File: src/rtl/apb_pkg.sv
// Constants and types shared by the APB initiator and completer.
package apb_pkg;

  localparam int unsigned APB_ADDR_W = 5;
  localparam int unsigned APB_DATA_W = 8;

  typedef enum logic {
    IDLE,
    ACCESS
  } apb_cpl_state_t;

endpackage

File: src/rtl/apb_regfile.sv
// Register storage for the APB completer: synchronous write and clear, combinational read.
module apb_regfile
  import apb_pkg::*;
#(
  parameter int unsigned ADDR_W    = APB_ADDR_W,
  parameter int unsigned DATA_W    = APB_DATA_W,
  parameter int unsigned MEM_DEPTH = 24
) (
  input  logic              pclk,
  input  logic              preset,
  input  logic              we,
  input  logic [ADDR_W-1:0] waddr,
  input  logic [DATA_W-1:0] wdata,
  input  logic [ADDR_W-1:0] raddr,
  output logic [DATA_W-1:0] rdata
);

  logic [DATA_W-1:0] mem_q [MEM_DEPTH];

  always_ff @(posedge pclk) begin
    if (preset) begin
      for (int unsigned i = 0; i < MEM_DEPTH; i++) begin
        mem_q[i] <= '0;
      end
    end else if (we && (32'(waddr) < MEM_DEPTH)) begin
      mem_q[waddr] <= wdata;
    end
  end

  // Unimplemented locations read as zero.
  assign rdata = (32'(raddr) < MEM_DEPTH) ? mem_q[raddr] : '0;

endmodule

File: src/rtl/apb_completer.sv
// APB completer: register file behind a psel/penable handshake with programmable wait states.
module apb_completer
  import apb_pkg::*;
#(
  parameter int unsigned ADDR_W      = APB_ADDR_W,
  parameter int unsigned DATA_W      = APB_DATA_W,
  parameter int unsigned MEM_DEPTH   = 24,
  parameter int unsigned WAIT_STATES = 0
) (
  input  logic              pclk,
  input  logic              preset,
  input  logic              psel,
  input  logic              penable,
  input  logic              pwrite,
  input  logic [ADDR_W-1:0] paddr,
  input  logic [DATA_W-1:0] pwdata,
  output logic [DATA_W-1:0] prdata,
  output logic              pready,
  output logic              pslverr,
  output logic              proto_err
);

  apb_cpl_state_t state_q, state_d;

  logic [3:0]        cnt_q, cnt_d;
  logic              write_q, write_d;
  logic [ADDR_W-1:0] addr_q, addr_d;
  logic [DATA_W-1:0] wdata_q, wdata_d;
  logic              pready_q, pready_d;
  logic              pslverr_q, pslverr_d;
  logic [DATA_W-1:0] prdata_q, prdata_d;
  logic              proto_err_q, proto_err_d;

  logic              setup;
  logic              complete;
  logic              cpl_write;
  logic              cpl_err;
  logic [ADDR_W-1:0] cpl_addr;
  logic              mem_we;
  logic [DATA_W-1:0] mem_rdata;

  assign setup = psel & ~penable;

  apb_regfile #(
    .ADDR_W   (ADDR_W),
    .DATA_W   (DATA_W),
    .MEM_DEPTH(MEM_DEPTH)
  ) u_regfile (
    .pclk  (pclk),
    .preset(preset),
    .we    (mem_we),
    .waddr (addr_q),
    .wdata (wdata_q),
    .raddr (cpl_addr),
    .rdata (mem_rdata)
  );

  always_ff @(posedge pclk) begin
    if (preset) begin
      state_q <= IDLE;
    end else begin
      state_q <= state_d;
    end
  end

  always_comb begin
    state_d = state_q;
    unique case (state_q)
      IDLE:    if (setup) state_d = ACCESS;
      ACCESS:  if (!psel || (penable && pready_q)) state_d = IDLE;
      default: state_d = IDLE;
    endcase
  end

  // A setup cycle is taken in either state; in ACCESS it also flags a protocol error.
  always_comb begin
    cnt_d       = cnt_q;
    write_d     = write_q;
    addr_d      = addr_q;
    wdata_d     = wdata_q;
    proto_err_d = proto_err_q;
    mem_we      = 1'b0;
    complete    = 1'b0;
    cpl_addr    = addr_q;
    cpl_write   = write_q;

    if (setup) begin
      write_d   = pwrite;
      addr_d    = paddr;
      wdata_d   = pwdata;
      cnt_d     = 4'(WAIT_STATES);
      cpl_addr  = paddr;
      cpl_write = pwrite;
      complete  = (WAIT_STATES == 0);
      if (state_q == ACCESS) proto_err_d = 1'b1;
    end else if (state_q == IDLE) begin
      if (psel) proto_err_d = 1'b1;
    end else if (!psel) begin
      proto_err_d = 1'b1;
    end else if (pready_q) begin
      mem_we = write_q & ~pslverr_q;
    end else begin
      cnt_d    = cnt_q - 4'd1;
      complete = (cnt_q == 4'd1);
    end

    cpl_err   = !(32'(cpl_addr) < MEM_DEPTH);
    pready_d  = complete;
    pslverr_d = complete & cpl_err;
    prdata_d  = (complete && !cpl_write && !cpl_err) ? mem_rdata : '0;
  end

  always_ff @(posedge pclk) begin
    if (preset) begin
      cnt_q       <= '0;
      write_q     <= 1'b0;
      addr_q      <= '0;
      wdata_q     <= '0;
      pready_q    <= 1'b0;
      pslverr_q   <= 1'b0;
      prdata_q    <= '0;
      proto_err_q <= 1'b0;
    end else begin
      cnt_q       <= cnt_d;
      write_q     <= write_d;
      addr_q      <= addr_d;
      wdata_q     <= wdata_d;
      pready_q    <= pready_d;
      pslverr_q   <= pslverr_d;
      prdata_q    <= prdata_d;
      proto_err_q <= proto_err_d;
    end
  end

  assign prdata    = prdata_q;
  assign pready    = pready_q;
  assign pslverr   = pslverr_q;
  assign proto_err = proto_err_q;

endmodule
File: config.mk
export PLATFORM = asap7
export DESIGN_NAME = apb_completer
export DESIGN_NICKNAME = d
export VERILOG_FILES = /design/src/rtl/apb_pkg.sv /design/src/rtl/apb_regfile.sv /design/src/rtl/apb_completer.sv
export SDC_FILE = /design/constraint.sdc
export NUM_CORES = 1
export LEC_CHECK = 0
export ABC_AREA = 1
export BUFFER_PORTS_ARGS = -buffer_cell BUFx2_ASAP7_75t_R
export CORE_MARGIN = 1
export CORE_UTILIZATION = 49
export CORNER = BC
export DETAILED_ROUTE_END_ITERATION = 8
export GPL_TIMING_DRIVEN = 1
export MAX_ROUTING_LAYER = M5
export PLACE_DENSITY = 0.73
export SETUP_SLACK_MARGIN = 10.0
export SKIP_CTS_REPAIR_TIMING = 1
export SYNTH_ARGS = -nofsm -noshare
export SYNTH_HDL_FRONTEND = slang
export SYNTH_SLANG_ARGS = --single-unit
File: constraint.sdc
# times in ps, capacitances in fF
create_clock -name pclk -period 400 [get_ports pclk]
set_input_delay 60 -clock pclk [delete_from_list [all_inputs] [get_ports pclk]]
set_output_delay 60 -clock pclk [all_outputs]
set_load 2 [all_outputs]
=== Yosys cells after proc, flatten, opt, wreduce, memory -nomap -nowiden ===
Memories as Yosys holds them, arrays and structs flattened. A register that Yosys moved wholly into a read port is not among the register bits.
Cells that the tools add are included.

* Logic and storage cells: 64
* RAM bits: 192
* Memories: 1
* Bits in registers: 22
* Output and inout bits: 11
* Input port bits: 18

{| class="wikitable"
|+ Memories
! memory !! depth !! bits a word !! rd ports !! clocked after Yosys merged registers in !! write ports !! line !! text
|-
| u_regfile.mem_q || 24 || 8 || 1 || 1 || 24 || apb_regfile.sv:18 || <nowiki>logic [DATA_W-1:0] mem_q [MEM_DEPTH];</nowiki>
|}

* Reduce and logical (&&, ||, !) cells: 14
* Bitwise logic cells: 9
* Multiplexer cells: 26
* Equality and inequality tests: 3
* $add $sub $neg: 1
* $lt $le $gt $ge: 2

{| class="wikitable"
|+ Operator list
! kind !! number
|-
| $mux 1 || 22
|-
| $lt 5x5->1 const B || 2
|-
| $mux 5 || 2
|-
| $mux 8 || 1
|-
| $reduce_or 8->1 || 1
|-
| $not 1->1 || 6
|-
| $reduce_and 3->1 || 2
|-
| $eq 4x1->1 const B || 1
|-
| $logic_and 1x1->1 || 4
|-
| $sub 4x1->4 const B || 1
|-
| $and 1x1->1 || 3
|-
| $logic_not 1->1 || 3
|-
| $ne 3x2->1 const B || 1
|-
| $reduce_or 3->1 || 1
|-
| $ne 2x2->1 const B || 1
|-
| $pmux 1 s2 || 1
|-
| $reduce_bool 2->1 || 1
|-
| $reduce_or 2->1 || 1
|-
| $logic_or 1x1->1 || 1
|}

=== Logic depth before layout (Yosys ltp) ===
Gate-level depths: netlist of the first run.

* Depth in word-level cells: 12
* Gate-level depth with buffers: 13
* Gate-level depth less buffers: 10

=== Hierarchy ===
Synthesis of the first run repeated with hierarchy kept, for this count alone.

* Cell total of the unflattened synthesis: 1,275
* Area total of the unflattened synthesis: 179.786 µm²

{| class="wikitable"
|+ By module, submodules not included
! module !! times used !! sequential area each (µm²) !! area each (µm²) !! cells an instance
|-
| apb_regfile || 1 || 55.987 || 160.540 || 1,121
|-
| apb_completer || 1 || 8.748 || 19.246 || 154
|}

=== Worst setup path after synthesis of the first run ===
No wires, ideal clock.

* Path type: input to register
* From: input preset
* To: memory u_regfile.mem_q[19][0] (netlist name)
* Slack: 162.3 ps
* Data required time: 385.5 ps
* Path buffers: 4
* Setup time: 14.5 ps
* Stages on the path: 9
* Arrival: 223.2 ps
* Cell sequence: BUFx3 -> INVx4 -> AND5x2 -> AND3x1 -> BUFx3 -> BUFx6f -> BUFx4f -> NAND3x1 -> OAI21x1

{| class="wikitable"
|+ RTL lines
! what !! line !! text
|-
| start, declared || apb_completer.sv:11 || <nowiki>input logic preset,</nowiki>
|-
| end, declared || apb_regfile.sv:18 ||
|}

==> metrics, run 1 <==
GR M3 Demand/Resource=21.5%; largest net degree at the start of global routing=65; reg2reg setup slack=105 ps; most common cell after layout, fill and taps aside=OAI21x1; Hold WC Path Type=input pin to register; first-pass GRT wire length=6390 um; busiest grt layer=M2; M3 routed WL=1990 um; CP Data Required Time=460 ps; Root Driver=BUFx4; GRT M4 Usage=2.61%; Worst Tran Pin Value=218 ps; Final Instance Area=198 um2; crit path to=u_regfile.mem_q[7][7]; Final Slew Violations=0; MaxCap Viol Count=0; mapped cell area=189 um2; Unique masters post-synth=25; core box area=381 um2; Synth Flop Type=DFFHQNx1; Std-Cell Rows=72; period utilisation layout=73.8%; CP Max Fanout=24; Worst-Skew Late Latency=77 ps; Final setup viols=0; Avg WL per Cell=2.70 um; CTS tree=done; Worst setup EP type=register; syn nets=1406; Ys Warns=3; Vias/cell=8.05; clock sink total=222; M2 wire length=1670 um; Lkg Pwr=0.120 uW; GP Congestion=0.628; Worst VDD drop=3140 uV; final hold vios=0; CP Launch Type=register; R2R cell count=7; worst reg2reg path startpoint=addr_q[4]; worst rel slew slack=32.0%; Crit. Startpoint=addr_q[4]; outcome=completed; Initial Util=49.7%; die height=21.7 um; setup TNS=0 ps; most frequent cells in the layout=386 x OAI21x1, 222 x DFFHQNx1, 192 x NAND3x1, 171 x INVx1, 130 x AOI21x1; DIE WIDTH=21.7 um; area grow syn2layout=4.40%; Arrival @ worst endpoint=355 ps; Congestion Overflow GR=0; share of cells above drive strength 1=13.5%; antenna cells=0; Total Routing Usage GR=14.2%; placed cell area=190 um2; IO Pins=29; power per cell area=9280 mW/mm2; Reg clk slew, reported paths=12 ps; post-synthesis cell count=1388; die footprint=469 um2; via count=12300; Residual DRC=0; share of the yosys chip area belonging to registers=34.2%; vias in the first global route=11200; dpl hpwl=2800 um; min cycle time layout=295 ps; global routing usage on M2=27.6%; Critical R2R Capture=u_regfile.mem_q[7][7]; Mean Syn Cell Area=0.136 um2; drt total wl=4130 um; H-Tree Depth=1; Detail Route Antenna Nets=0; Yosys reg bits=222; M4 Routed Length=412 um; clock buffer depth=3; TritonRoute pass-1 iters=4; port bufs=28; Worst Setup Path Type=register to register; fraction of registers with async set/reset=0%; nets@finish=1386; clock skew=5.46 ps; Peak Freq=3390 MHz; CTS buffer count=27; RSZ-0062 raised after global routing=no; DRT iter0 DRCs=218
logic make-up after synthesis:
| kind of cell | Yosys count | share of synthesized area (%) |
|---|---|---|
| XOR/XNOR | 1 | 0.0848 |
| AO/OA/AOI/OAI | 557 | 33.9 |
| flip-flops | 222 | 34.2 |
| buffers and inverters | 298 | 9.42 |
| AND/OR/NAND/NOR | 310 | 22.4 |
area by class of cell:
| cell class | count | area, um2 |
|---|---|---|
| fillers | 1867 | 184 |
| multi-input cells | 868 | 107 |
| flip-flops and latches | 222 | 64.7 |
| inverters | 177 | 7.86 |
| clock buffers | 48 | 7.14 |
| repair buffers | 72 | 6.53 |
| well taps | 144 | 4.20 |
| clock inverters | 2 | 0.146 |
synthesized netlist by cell type, types with 5 or more instances:
library cell,count,share of area [%]
BUFx6f,7,0.54
AND3x1,19,0.88
AOI21x1,130,8.0
INVx1,171,4.0
AO21x1,18,0.83
OAI21x1,386,24
INVx2,5,0.15
DFFHQNx1,222,34
NAND2x1,53,2.5
NOR2x1,13,0.60
AND2x2,12,0.55
NAND2x2,15,1.2
OA21x2,23,1.2
BUFx3,34,1.6
BUFx2,77,3.0
NAND3x1,192,16
power breakdown:
part	switching [uW]	leakage, uW	internal, uW
clock network	322	0.00612	446
registers	2.90	0.0366	843
logic	174	0.0772	45.5
sequential cells by signal (all words and copies together), names as in the netlist:
name,cells
prdata,8
wdata_q,8
pslverr,1
write_q,1
pready,1
proto_err,1
state_q,1
cnt_q,4
u_regfile.mem_q,192
addr_q,5
metrics by stage:
stage | setup slack, ps | util, % | instances | hold slack [ps] | total power, uW
after global routing | 107 | 51.8 | 1533 | 0.245 | 1870
after floorplan | 162 | - | 1388 | 33.1 | 1060
final | 105 | 51.8 | 1533 | 3.66 | 1830
after global placement | 88.7 | 49.9 | 1483 | 34.0 | 1090
after CTS | 118 | 51.8 | 1533 | 1.68 | 1830
after detailed placement | 85.3 | 49.9 | 1483 | 34.5 | 1090
per-layer routing:
metal / up-vias / share of wire [%]
M7: - / 0
M6: 0 / 0
M5: 0 / 1.4
M4: 55 / 10
M3: 661 / 48
M2: 7003 / 40
M1: 4618 / -
worst min-delay path by stage:
stage | from | endpoint | cells after the start
3_3_place_gp | u_regfile.mem_q[18][6] | u_regfile.mem_q[18][6] | 1
6_report | preset | write_q | 2
3_5_place_dp | u_regfile.mem_q[18][3] | u_regfile.mem_q[18][3] | 1
2_1_floorplan | u_regfile.mem_q[18][0] | u_regfile.mem_q[18][0] | 1
5_1_grt | preset | write_q | 2
4_1_cts | preset | write_q | 2
critical path, cell delays in order (launching register included):
cell and delay [ps]:
DFFHQNx1 47, INVx1 19, NAND2x1 19, AND5x2 41
AND3x2 57, BUFx3 50, NAND3x1 16, OAI21x1 8
No activity file was read; power rests on OpenSTA's default activity.
==> run 2, diff against run 1 <==
==> constraint.sdc (replaced) <==
# times in ps, capacitances in fF
create_clock -name pclk -period 280 [get_ports pclk]
set_input_delay 42 -clock pclk [delete_from_list [all_inputs] [get_ports pclk]]
set_output_delay 42 -clock pclk [all_outputs]
set_load 2 [all_outputs]
==> run 2 against run 1 <==
Non-clock buffer count up 50. Die area stayed put. Setup slack got worse by 85 ps. Sequential power is 43% higher. Worst hold slack better by 3.9 ps. Fmax up 13%. Cell count grew 2.5%. Core utilization grew 0.83 points. Largest power group unchanged.
==> metrics, run 2 (synthesis results as in run 1) <==
outcome=completed; Residual DRC=0; Arrival @ worst endpoint=331 ps; die height=21.7 um; DIE WIDTH=21.7 um; nets@finish=1436; Worst VDD drop=5790 uV; RSZ-0062 raised after global routing=no; worst rel slew slack=59.7%; Total Routing Usage GR=13.9%; Hold WC Path Type=input pin to register; worst reg2reg path startpoint=addr_q[0]; part of the power in registers=49.4%; CP Launch Type=register; clock buffer depth=3; GP Congestion=0.622; clock skew=5.74 ps; Clk pwr share=37.1%; share of cells above drive strength 1=15.8%; Root Driver=BUFx4; WHS=7.51 ps; Internal=1770 uW; Lkg Pwr=0.123 uW; register bank with the most flops=u_regfile.mem_q; placed cell area=194 um2; Critical R2R Capture=prdata[6]; Hold Path Origin=pwrite; die footprint=469 um2; port bufs=28; Vias/cell=7.94; most frequent cells in the layout=386 x OAI21x1, 222 x DFFHQNx1, 192 x NAND3x1, 171 x INVx1, 130 x AOI21x1; Worst Tran Pin Value=129 ps; Initial Util=49.7%; R2R cell count=9; worst hold endpoint=write_q; via count=12500; Std-Cell Rows=72; H-Tree Depth=1; number of flip-flops in the largest register=192; CTS buffer count=27; core box area=381 um2; Reg clk slew, reported paths=12 ps; Final setup viols=0; Congestion Overflow GR=0; CTS tree=done; CP Max Fanout=38; Avg WL per Cell=2.59 um; Worst-Skew Late Latency=75 ps; Gate power share=13.5%; antenna cells=0; setup TNS=0 ps; DRT iter0 DRCs=215; MaxCap Viol Count=0; switch share=28.0%; Worst setup EP type=register; TritonRoute pass-1 iters=4; first-pass GRT wire length=6280 um; Net Sw Power=685 uW; most common cell after layout, fill and taps aside=OAI21x1; min cycle time layout=260 ps; Final Instance Area=201 um2; Peak Freq=3840 MHz; fin util=52.7%; Final Slew Violations=0; dpl hpwl=2810 um; area grow syn2layout=6.08%; CP Data Required Time=350 ps; Worst Hold Depth=5; clock sink total=222; Worst Setup Path Type=register to register; Tot Pwr=2450 uW; final hold vios=0; Detail Route Antenna Nets=0; power per cell area=12200 mW/mm2; reg2reg setup slack=20 ps; IO Pins=29; period utilisation layout=93.0%; drt total wl=4070 um; largest net degree at the start of global routing=50; vias in the first global route=11100
==> run 2: cell types whose count changed in the layout (fill, tap and decap cells not counted) <==
| cell | before | now |
|---|---|---|
| BUFx12 | 5 | 0 |
| BUFx24 | 0 | 1 |
| BUFx6f | 11 | 19 |
| BUFx3 | 33 | 55 |
| BUFx2 | 37 | 53 |
| BUFx4f | 7 | 4 |
==> run 2: critical path, cell delays in order (launching register included) <==
cell	delay (ps)
DFFHQNx1	53
INVx1	25
AOI21x1	20
BUFx24	27
OAI21x1	28
AOI21x1	14
OAI21x1	13
AOI21x1	12
OAI21x1	16
AOI21x1	8
==> run 2: worst max-delay path by stage <==
stage	start	endpoint	slack (ps)
floorplan	preset	u_regfile.mem_q[19][0]	60
global placement	psel	prdata[7]	20
detailed placement	psel	prdata[6]	19
CTS	addr_q[4]	u_regfile.mem_q[2][7]	37
global route	addr_q[0]	prdata[4]	26
finish	addr_q[0]	prdata[6]	20
==> run 2: layout make-up <==
cell class	count	area [um2]
Inverter	177	7.86
Clock buffer	37	5.41
Tap cell	144	4.20
Sequential cell	222	64.7
Clock inverter	2	0.146
Fill cell	1899	180
Multi-Input combinational cell	868	107
Timing Repair Buffer	122	11.4
==> run 2: metrics by stage <==
stage / instances / worst slack, ps
after floorplan: 1388 / 60.3
after global placement: 1514 / 20.4
after global routing: 1572 / 25.7
after detailed placement: 1514 / 19.1
after CTS: 1553 / 37.3
final: 1572 / 19.7
==> run 2: routing by layer <==
metal,track usage (%),wire length (um)
M4,1.69,398
M5,1.46,64
M6,-,0
M7,-,0
M2,27.9,1660
M3,20.8,1950
==> run 2: power groups by stage <==
stage / Clock, uW / Sequential, uW / Combinational [uW]
after CTS: 913 / 1210 / 324
after global routing: 952 / 1210 / 342
final: 909 / 1210 / 331
after global placement: 0 / 1250 / 323
after floorplan: 0 / 1250 / 272
after detailed placement: 0 / 1250 / 324
